[src/rtl/hazard_pkg.sv]
// Shared definitions for the forwarding/hazard unit: slot layout inside the
// in-flight tracker, the bubble value, select encodings and the register compare.
package hazard_pkg;

    // Flag bits sit at the bottom of a slot; rd and the rs array follow.
    localparam int OFF_VALID    = 0;
    localparam int OFF_REGWRITE = 1;
    localparam int OFF_MEMREAD  = 2;
    localparam int OFF_MEMWRITE = 3;
    localparam int OFF_RD       = 4;

    localparam int MAX_AW     = 32;
    localparam int MAX_SLOT_W = 1024;

    // A bubble is an all-zero slot, so valid, regwrite and every address read 0.
    localparam logic [MAX_SLOT_W-1:0] BUBBLE = '0;

    localparam int SEL_RF        = 0;
    localparam int STORE_DATA_OP = 1;

    function automatic int sel_width(input int depth);
        return $clog2(depth + 1);
    endfunction

    function automatic int rs_offset(input int reg_aw);
        return OFF_RD + reg_aw;
    endfunction

    function automatic int slot_width(input int num_src, input int reg_aw);
        return OFF_RD + reg_aw * (num_src + 1);
    endfunction

    // x0 is hard-wired to zero, so a write to it never produces a usable result.
    function automatic logic writes_reg(input logic valid, input logic regwrite,
                                        input logic [MAX_AW-1:0] rd,
                                        input logic [MAX_AW-1:0] r);
        return valid && regwrite && (rd == r) && (r != '0);
    endfunction

endpackage

[src/rtl/fwd_match.sv]
// Priority bypass select for one source register against the post-EX stages;
// the youngest stage holding a usable result wins.
module fwd_match
    import hazard_pkg::*;
#(
    parameter int REG_AW   = 5,
    parameter int DEPTH    = 2,
    parameter int LOAD_LAT = 1,
    localparam int SEL_W   = sel_width(DEPTH)
) (
    input  logic [REG_AW-1:0]       addr,
    input  logic [DEPTH-1:0]        valid,
    input  logic [DEPTH-1:0]        regwrite,
    input  logic [DEPTH-1:0]        memread,
    input  logic [DEPTH*REG_AW-1:0] rd,
    output logic [SEL_W-1:0]        sel
);

    // Scan oldest to youngest so the last hit written is the youngest stage.
    always_comb begin
        sel = SEL_W'(SEL_RF);
        for (int k = DEPTH; k >= 1; k--) begin
            if (writes_reg(valid[k-1], regwrite[k-1],
                           MAX_AW'(rd[(k-1)*REG_AW +: REG_AW]), MAX_AW'(addr))
                && !(memread[k-1] && (k <= LOAD_LAT)))
                sel = SEL_W'(k);
        end
    end

endmodule

[src/rtl/fwd_hazard_unit.sv]
// Tracks in-flight destinations from ID/EX through DEPTH later stages and
// produces EX operand bypass selects, load-use stalls and load-to-store forwarding.
module fwd_hazard_unit
    import hazard_pkg::*;
#(
    parameter int NUM_SRC  = 2,
    parameter int REG_AW   = 5,
    parameter int DEPTH    = 2,
    parameter int LOAD_LAT = 1,
    parameter int CNT_W    = 16,
    localparam int SEL_W   = sel_width(DEPTH)
) (
    input  logic                      clk,
    input  logic                      reset,
    input  logic                      id_valid,
    input  logic [NUM_SRC*REG_AW-1:0] id_rs,
    input  logic [REG_AW-1:0]         id_rd,
    input  logic                      id_regwrite,
    input  logic                      id_memread,
    input  logic                      id_memwrite,
    input  logic                      flush,
    output logic [NUM_SRC*SEL_W-1:0]  ex_fwd_sel,
    output logic                      mem_src,
    output logic                      stall,
    output logic [CNT_W-1:0]          stall_cnt
);

    localparam int SLOT_W = slot_width(NUM_SRC, REG_AW);
    localparam int RS_OFF = rs_offset(REG_AW);
    localparam logic [SLOT_W-1:0] SLOT_BUBBLE = BUBBLE[SLOT_W-1:0];

    // slot[0] is the EX slot, slot[k] is k stages past EX.
    logic [DEPTH:0][SLOT_W-1:0] slot;
    logic [SLOT_W-1:0]          id_slot;

    logic [DEPTH-1:0]           st_valid;
    logic [DEPTH-1:0]           st_regwrite;
    logic [DEPTH-1:0]           st_memread;
    logic [DEPTH*REG_AW-1:0]    st_rd;
    logic [NUM_SRC*SEL_W-1:0]   raw_sel;

    always_comb begin
        id_slot                             = SLOT_BUBBLE;
        id_slot[OFF_VALID]                  = id_valid;
        id_slot[OFF_REGWRITE]               = id_regwrite;
        id_slot[OFF_MEMREAD]                = id_memread;
        id_slot[OFF_MEMWRITE]               = id_memwrite;
        id_slot[OFF_RD +: REG_AW]           = id_rd;
        id_slot[RS_OFF +: NUM_SRC*REG_AW]   = id_rs;
    end

    // The tracker advances every cycle; a stalled or flushed ID slot becomes a bubble.
    always_ff @(posedge clk) begin
        if (reset) begin
            for (int k = 0; k <= DEPTH; k++)
                slot[k] <= SLOT_BUBBLE;
            stall_cnt <= '0;
        end else begin
            for (int k = 1; k <= DEPTH; k++)
                slot[k] <= slot[k-1];
            slot[0] <= (id_valid && !stall && !flush) ? id_slot : SLOT_BUBBLE;
            if (stall && (stall_cnt != '1))
                stall_cnt <= stall_cnt + CNT_W'(1);
        end
    end

    always_comb begin
        st_valid    = '0;
        st_regwrite = '0;
        st_memread  = '0;
        st_rd       = '0;
        for (int k = 1; k <= DEPTH; k++) begin
            st_valid[k-1]                   = slot[k][OFF_VALID];
            st_regwrite[k-1]                = slot[k][OFF_REGWRITE];
            st_memread[k-1]                 = slot[k][OFF_MEMREAD];
            st_rd[(k-1)*REG_AW +: REG_AW]   = slot[k][OFF_RD +: REG_AW];
        end
    end

    for (genvar i = 0; i < NUM_SRC; i++) begin : g_src
        fwd_match #(
            .REG_AW   (REG_AW),
            .DEPTH    (DEPTH),
            .LOAD_LAT (LOAD_LAT)
        ) u_match (
            .addr     (slot[0][RS_OFF + i*REG_AW +: REG_AW]),
            .valid    (st_valid),
            .regwrite (st_regwrite),
            .memread  (st_memread),
            .rd       (st_rd),
            .sel      (raw_sel[i*SEL_W +: SEL_W])
        );
    end

    assign ex_fwd_sel = slot[0][OFF_VALID] ? raw_sel : '0;

    // A load still within its latency blocks any consumer, except store data
    // against an EX-slot load, which is picked up later through mem_src.
    always_comb begin
        stall = 1'b0;
        if (id_valid && !flush) begin
            for (int i = 0; i < NUM_SRC; i++) begin
                for (int p = 0; p < LOAD_LAT; p++) begin
                    if (slot[p][OFF_MEMREAD]
                        && writes_reg(slot[p][OFF_VALID], slot[p][OFF_REGWRITE],
                                      MAX_AW'(slot[p][OFF_RD +: REG_AW]),
                                      MAX_AW'(id_rs[i*REG_AW +: REG_AW]))
                        && !(id_memwrite && (i == STORE_DATA_OP) && (p == 0)))
                        stall = 1'b1;
                end
            end
        end
    end

    assign mem_src = slot[1][OFF_VALID] && slot[1][OFF_MEMWRITE]
                  && slot[2][OFF_VALID] && slot[2][OFF_MEMREAD]
                  && (slot[2][OFF_RD +: REG_AW] != '0)
                  && (slot[2][OFF_RD +: REG_AW]
                      == slot[1][RS_OFF + STORE_DATA_OP*REG_AW +: REG_AW]);

endmodule

[config.mk]
export PLATFORM = asap7
export DESIGN_NAME = fwd_hazard_unit
export DESIGN_NICKNAME = d
export VERILOG_FILES = /design/src/rtl/hazard_pkg.sv /design/src/rtl/fwd_match.sv /design/src/rtl/fwd_hazard_unit.sv
export SDC_FILE = /design/constraint.sdc
export NUM_CORES = 1
export LEC_CHECK = 0
export ABC_AREA = 1
export BUFFER_PORTS_ARGS = -buffer_cell BUFx2_ASAP7_75t_R
export CAP_MARGIN = 40
export CORE_UTILIZATION = 50
export CORNER = BC
export DETAILED_ROUTE_END_ITERATION = 8
export HOLD_SLACK_MARGIN = 8.0
export PLACE_DENSITY = 0.72
export RECOVER_POWER = 50
export SLEW_MARGIN = 30
export SYNTH_ARGS = -nofsm -noshare
export SYNTH_HDL_FRONTEND = slang
export SYNTH_SLANG_ARGS = --single-unit
[constraint.sdc]
# times in ps, capacitances in fF
create_clock -name clk -period 475 [get_ports clk]
set_input_delay 47.5 -clock clk [delete_from_list [all_inputs] [get_ports clk]]
set_output_delay 47.5 -clock clk [all_outputs]
set_load 0.5 [all_outputs]
==> run metrics, run 1 <==
final wirelength 745 um; Final Max Tran Viols 0; drt pass-1 iters 3; row cnt 35; first-pass GRT wire length 1.24 mm; leading cell type in the layout, fill and taps excluded BUFx2; setup repair bufs after CTS 0; cts hold-fix bufs 4; via count 2,716; Reg clk slew, reported paths 28 ps; nets 410; mapped cell area 47.6 um^2; DRC 0; most frequent cells in the layout 62 x BUFx2, 57 x DFFHQNx1, 50 x NOR2x1; H-Tree Depth 3; Register Area 16.6 um^2; Tcrit/Tclk final 62.6%; Leak 33.3 nW; hpwl dp 574 um; latest clock arrival within the worst-skew pair 47 ps; crit-path max FO 13; Post-Syn Nets 359; Starting Density 51.8%; gr usage total 7.02%; TritonCTS clock tree built; chip width 11.8 um; fmax 3360 MHz; largest area contributor in the netlist DFFHQNx1; Routed Antenna Nets 0; Slew @ Worst Pin 165 ps; unrepaired setup endpoints after global routing no; fin crit period 297 ps; Seq/Total Area, Yosys 34.9%; I/O Pins 44; outcome finished, final reports clean; Setup Skew 4.51 ps; gr ovfl total 0; fraction of layout cells with a size suffix above 1 38.2%; Die Span Y 11.8 um; DR iter-0 viols 45; Total Die Area 138 um^2; WS Path Type reg -> out; setup_tns 0 ps; Max VDD drop 0.00267 V; Worst slew margin 48.4%; endpoints failing hold 0; post-CTS sizing 0; Total Power 0.373 mW; CTS Root Cell BUFx2; Final Wtd Congestion 0.573; Setup-failing EPs final 0; post-synthesis sequential element count 57; dominant cells by area after synthesis DFFHQNx1 35%, NOR2x1 9.2%, XOR2x2 8.1%, NAND3x1 5.4%, XNOR2x2 4.7%; Max clock buf depth 2; M4 routed WL 47 um; multi-input logic area 27.7 um^2; Main synth FF type DFFHQNx1; DR WL/cell 1.61 um; core area 91.9 um^2; asr flop ratio synth 0%; Via density 5.87; Mapped Cells 337; Worst setup SP type flip-flop; largest net degree at the start of global routing 36; MaxCap Viol Count 0; Synth cell types 33; layout filler cell count 467; post-synth top area share 34.9%; Antenna Cells 0; Crit path arrival time 250 ps; M2 Routed Length 315 um; power per cell area 6860 mW/mm^2; area grow syn2layout 14.0%; CTS buffer count 9; HP Class in -> reg; vias in the first global route 2,691; Yosys warning count 1; I/O Buffers 43; M3 WL 350 um; Critical Path Sink Type primary output; Syn Area/Cell 0.141 um^2; CTS Sinks 57; required time worst endpoint 428 ps
## metal layers
metal | global-route usage, % | share of wire [%] | vias up
M1 | - | - | 1163
M2 | 15.6 | 42 | 1432
M3 | 13.4 | 47 | 83
M4 | 2.48 | 6.3 | 38
M5 | 2.97 | 4.3 | 0
M6 | 0 | 0 | 0
M7 | 0 | 0 | -
## where the power goes
part / internal (mW) / switching, mW
clock network: 0.0652 / 0.0877
logic: 0.0172 / 0.0157
registers: 0.183 / 0.00380
total: 0.265 / 0.107
## state kept, by name, indices dropped and copies added, names as in the netlist
name	count
slot	41
stall_cnt	16
## worst max-delay path, cell delays in order, from the launching register on
cell	delay (ps)
DFFHQNx1	57
INVx1	19
NAND2x1	15
NOR2x1	11
NAND3x1	12
NOR3x1	11
OAI21x1	16
NOR2x2	32
BUFx2	25
## synthesized netlist by cell type (2+ instances only)
library cell and number:
NAND2x2 4, NAND3x2 3, NAND3x1 16, AND4x1 4, BUFx2 6, NOR2x2 3, AND5x1 3, NOR3x1 10
XOR2x2 24, BUFx6f 2, INVx1 28, AOI21x1 16, INVx2 10, OR5x1 2, BUFx3 4, AND2x4 9
AND2x2 20, NAND2x1 18, DFFHQNx1 57, XNOR2x2 14, AND3x1 6, OAI21x1 16, NOR2x1 50, AO21x1 3
## cell families after synthesis
group                     count (synthesis)  share of synthesized area [%]
xor gates and xnor gates                 39                           13.2
buffers and inverters                    51                           6.61
AOI/OAI and AO/OA                        38                           9.28
and+or+nand+nor                         152                           36.0
DFF                                      57                           34.9
## final cells by class
class                   count  share of cell area, %
clock buffers              10                   2.01
clock inverters             6                   2.34
inverters                  38                   3.09
multi-input cells         229                   51.1
flip-flops and latches     57                   30.6
well taps                  70                   3.76
repair buffers             53                   7.12
## per-stage QoR
step	area, um^2	setup slack (ps)	util, %	instances	hold slack (ps)
2_1_floorplan	47.6	262	-	337	32.8
3_3_place_gp	51.5	198	56.0	437	33.8
3_5_place_dp	51.5	195	56.0	437	34.1
4_1_cts	54.1	175	58.9	457	8.02
5_1_grt	54.3	162	59.1	463	10.1
6_report	54.3	178	59.1	463	13.2
## path summary, 6_finish.rpt
kind,from,endpoint,slack [ps],depth (start not counted)
max,slot[0],stall,178,8
max reg2reg,slot[0],slot[2],228,8
min reg2reg,slot[3],slot[22],31,1
min,id_rs[9],slot[18],13,2
Note: power is estimated with default switching activity, not from simulation.
==> run 2, diff against run 1 <==
PLACE_DENSITY = 0.74   (was 0.72)
clock period = 238 ps   (was 475 ps; I/O delays follow)
==> run metrics, run 2 (synthesized netlist as in run 1, its figures left out) <==
Antenna Cells 0; most frequent cells in the layout 91 x BUFx2, 55 x DFFHQNx1, 50 x NOR2x1; Reg clk slew, reported paths 22 ps; Critical Path Sink Type flip-flop; TritonCTS clock tree built; Leak 36.9 nW; gr usage total 7.52%; Largest regs slot: 41 flops, stall_cnt: 16 flops; DRC 0; gr ovfl total 0; reg2reg path depth 10; Max VDD drop 0.00454 V; endpoints failing hold 0; cell repeated most along the worst path AOI21x1; chip width 11.8 um; unrepaired setup endpoints after global routing no; Worst slew margin 49.7%; Hold Path Sink slot[8]; Setup Skew 4.26 ps; row cnt 35; Max stage delay on crit path 47 ps; DR WL/cell 1.58 um; outcome finished, final reports clean; Tcrit/Tclk final 96.7%; WS Path Type reg -> reg; Reg with most FFs slot; H-Tree Depth 3; setup_tns 0 ps; HP Start id_rd[4]; CTS Sinks 57; Starting Density 51.8%; Crit path arrival time 262 ps; hpwl dp 597 um; post-layout util 62.7%; core area 91.9 um^2; number of flip-flops in the largest register 41; Worst setup SP type flip-flop; crit-path max FO 9; Via density 5.82; Routed Antenna Nets 0; Total Die Area 138 um^2; fmax 4340 MHz; I/O Buffers 43; HP Class in -> reg; largest net degree at the start of global routing 35; power per cell area 14,400 mW/mm^2; final wirelength 796 um; via count 2,929; fin crit period 230 ps; nets 450; reg2reg setup slack 8 ps; latest clock arrival within the worst-skew pair 45 ps; area grow syn2layout 20.9%; CTS Root Cell BUFx2; Die Span Y 11.8 um; drt pass-1 iters 4; required time worst endpoint 270 ps; leading cell type in the layout, fill and taps excluded BUFx2; I/O Pins 44; MaxCap Viol Count 0; Slew @ Worst Pin 161 ps; Worst R2R Start slot[8]; DR iter-0 viols 48; fraction of layout cells with a size suffix above 1 45.0%; Setup-failing EPs final 0; CTS buffer count 9; Hold Crit Depth 4; r2r endpoint stall_cnt[3]; Max clock buf depth 2; first-pass GRT wire length 1.33 mm; CP Cell Sequence BUFx3, XOR2x1, NAND3x2, NOR2x1, NAND2x1, AOI21x1, NAND2x2, BUFx6f, OAI21x1, AOI21x1; Crit-path slowest cell DFFHQNx1; Final Max Tran Viols 0; vias in the first global route 2,938; Final Wtd Congestion 0.551
[run 2: worst max-delay path, delay by kind of cell (launching register included)]
family,cells,cell delay [ps]
and+or+nand+nor,4,66
DFF,1,47
xor gates and xnor gates,1,20
AOI/OAI and AO/OA,3,38
buffers and inverters,2,42
[run 2: area by class of cell]
type / count / area, um^2
Tap cell: 70 / 2.04
Timing Repair Buffer: 93 / 7.07
Clock inverter: 1 / 0.0729
Sequential cell: 57 / 16.7
Multi-Input combinational cell: 229 / 27.8
Inverter: 38 / 1.71
Fill cell: 448 / 34.3
Clock buffer: 15 / 2.19
[run 2: worst max path at each step]
stage | from | end
final | slot[8] | stall_cnt[3]
after global routing | slot[5] | stall
after floorplan | stall_cnt[0] | stall_cnt[10]
after CTS | slot[0] | stall
after global placement | slot[0] | stall
after detailed placement | slot[0] | stall
[run 2: metrics by stage]
stage / std cells / area (um^2) / setup slack, ps / power [mW] / hold slack, ps
2_1_floorplan: 337 / 47.6 / 27.9 / 0.437 / 24.9
3_3_place_gp: 445 / 52.3 / 17.8 / 0.450 / 33.3
3_5_place_dp: 445 / 52.3 / 15.8 / 0.451 / 33.5
4_1_cts: 499 / 57.3 / 3.40 / 0.827 / 10.9
5_1_grt: 503 / 57.6 / 0.261 / 0.845 / 8.65
6_report: 503 / 57.6 / 7.78 / 0.827 / 11.8
[run 2: report_power, final]
part	internal [mW]	total [mW]	switching [mW]
sequential	0.365	0.372	0.00707
combinational	0.0434	0.0787	0.0354
clock	0.235	0.376	0.141
[run 2: what timing repair did]
| action | 4_1_cts | 5_1_grt |
|---|---|---|
| setup buffers | 1 | 4 |
| pin swaps | 1 | 0 |
| hold buffers | 37 | 0 |
| setup endpoints to repair | 1 | 1 |
| endpoints found under the hold margin | 21 | 0 |
| gates resized for setup | 1 | 1 |
[run 2: layer usage]
layer  vias to the layer above  global-route usage [%]  wire length (um)
M7                           -                       0                 0
M6                           0                       0                 0
M5                           0                    2.42                34
M4                          36                    2.84                52
M3                         120                    15.0               383
M2                        1531                    16.5               325
M1                        1242                       -                 -
==> run 3, diff against run 2 <==
PLACE_DENSITY = 0.72   (was 0.74)
clock period = 220 ps   (was 238 ps; I/O delays follow)
==> run metrics, run 3 (synthesized netlist as in run 1, its figures left out) <==
Worst slew margin 69.9%; Finished Cell Area 59.5 um^2; area grow syn2layout 25.0%; Via density 5.69; Worst R2R Start slot[0]; chip width 11.8 um; CTS Root Cell BUFx2; Starting Density 51.8%; Reg clk slew, reported paths 26 ps; crit path to slot[8]; I/O Buffers 43; gr usage total 7.39%; M2 Routed Length 342 um; required time worst endpoint 259 ps; outcome complete, but fails checks; fmax 4460 MHz; r2r endpoint slot[8]; nets 472; reg2reg setup slack -4 ps; setup ws final -3.99 ps; fin crit period 224 ps; Antenna Cells 0; via count 2,986; failing checks negative setup slack; Critical Path Sink Type flip-flop; M4 routed WL 45 um; latest clock arrival within the worst-skew pair 46 ps; unrepaired setup endpoints after global routing yes; first-pass GRT wire length 1.31 mm; Total Power 0.808 mW; row cnt 35; vias in the first global route 2,898; Die Span Y 11.8 um; Final Max Tran Viols 0; drt pass-1 iters 3; number of flip-flops in the largest register 41; Critical path origin slot[0]; fraction of layout cells with a size suffix above 1 51.6%; Tcrit/Tclk final 102%; Final Wtd Congestion 0.563; largest net degree at the start of global routing 24; power per cell area 13,600 mW/mm^2; WS Path Type reg -> reg; Max VDD drop 0.00490 V; Total Die Area 138 um^2; Max clock buf depth 2; M3 WL 376 um; CTS buffer count 9; gr ovfl total 0; MaxCap Viol Count 0; I/O Pins 44; HP Class in -> reg; Leak 39.9 nW; Reg with most FFs slot; leading cell type in the layout, fill and taps excluded BUFx2; TritonCTS clock tree built; core area 91.9 um^2; H-Tree Depth 3; Setup Skew 3.80 ps; DRC 0; DR WL/cell 1.51 um; endpoints failing hold 0; most frequent cells in the layout 96 x BUFx2, 49 x NOR2x1, 47 x DFFHQNx1; DR iter-0 viols 28; Worst setup SP type flip-flop; placed cell areas 52.7 um^2; Slew @ Worst Pin 96.5 ps; reg2reg path depth 10; Crit path arrival time 263 ps; CTS Sinks 57; Largest regs slot: 41 flops, stall_cnt: 16 flops; Routed Antenna Nets 0; final wirelength 792 um; Setup-failing EPs final 4; hpwl dp 580 um; crit-path max FO 19
[run 3: changes by cell type in the layout (fill, tap and decap cells not counted), sizes merged]
cell / change
INV: +5
BUF: +17
[run 3: final cells by class]
class	instances	area (um^2)
timing repair buffer	115	9.03
tap	70	2.04
inverter	38	1.82
multi-input combinational	229	28.2
clock inverter	6	0.583
sequential	57	16.8
clock buffer	10	1.09
fill	453	32.3
[run 3: worst min-delay path by stage]
stage,slack [ps],endpoint,start,depth (start not counted)
6_report,9,stall_cnt[12],reset,3
5_1_grt,8,slot[10],id_rs[1],4
4_1_cts,8,slot[6],id_rd[2],4
3_5_place_dp,34,slot[22],slot[3],1
3_3_place_gp,33,slot[22],slot[3],1
2_1_floorplan,23,slot[10],id_rs[1],1
[run 3: metal layers]
| layer | share of wire (%) | global-route usage, % | vias up |
|---|---|---|---|
| M7 | 0 | 0 | - |
| M6 | 0 | 0 | 0 |
| M5 | 3.5 | 2.87 | 0 |
| M4 | 5.7 | 1.81 | 32 |
| M3 | 47 | 14.1 | 103 |
| M2 | 43 | 17.4 | 1564 |
| M1 | - | - | 1287 |
[run 3: power by group]
part | internal, mW | total, mW | switching [mW] | leakage, nW
Clock | 0.136 | 0.314 | 0.177 | 1.30
Combinational | 0.0508 | 0.0915 | 0.0407 | 28.8
Sequential | 0.395 | 0.402 | 0.00707 | 9.82
[run 3: what timing repair did]
item                       4_1_cts  5_1_grt
setup buffers                    6       10
setup endpoints to repair        2       12
hold buffers                    40        4
gates cloned                     0        0
gates resized for setup          8        8
pin swaps                        2        5
hold endpoints to repair        29        4
[run 3: critical path, stage by stage, from the launching register on]
cell and delay, ps:
DFFHQNx1 51, BUFx3 20, NOR3x1 14, NAND3x2 15, NOR3x1 12, OAI21x1 16
BUFx3 16, AND3x1 19, BUFx6f 20, AND2x2 17, BUFx2 12
[run 3: metrics by stage]
stage | utilization (%) | hold WS (ps) | worst slack (ps) | TNS, ps | std cells
after detailed placement | 57.4 | 33.7 | 8.64 | 0 | 449
after floorplan | - | 23.1 | 9.92 | 0 | 337
after global routing | 64.8 | 8.46 | -11.4 | -38.6 | 525
after global placement | 57.4 | 33.3 | 10.5 | 0 | 449
final | 64.8 | 9.36 | -3.99 | -12.7 | 525
after CTS | 63.2 | 8.07 | -5.24 | -5.24 | 511
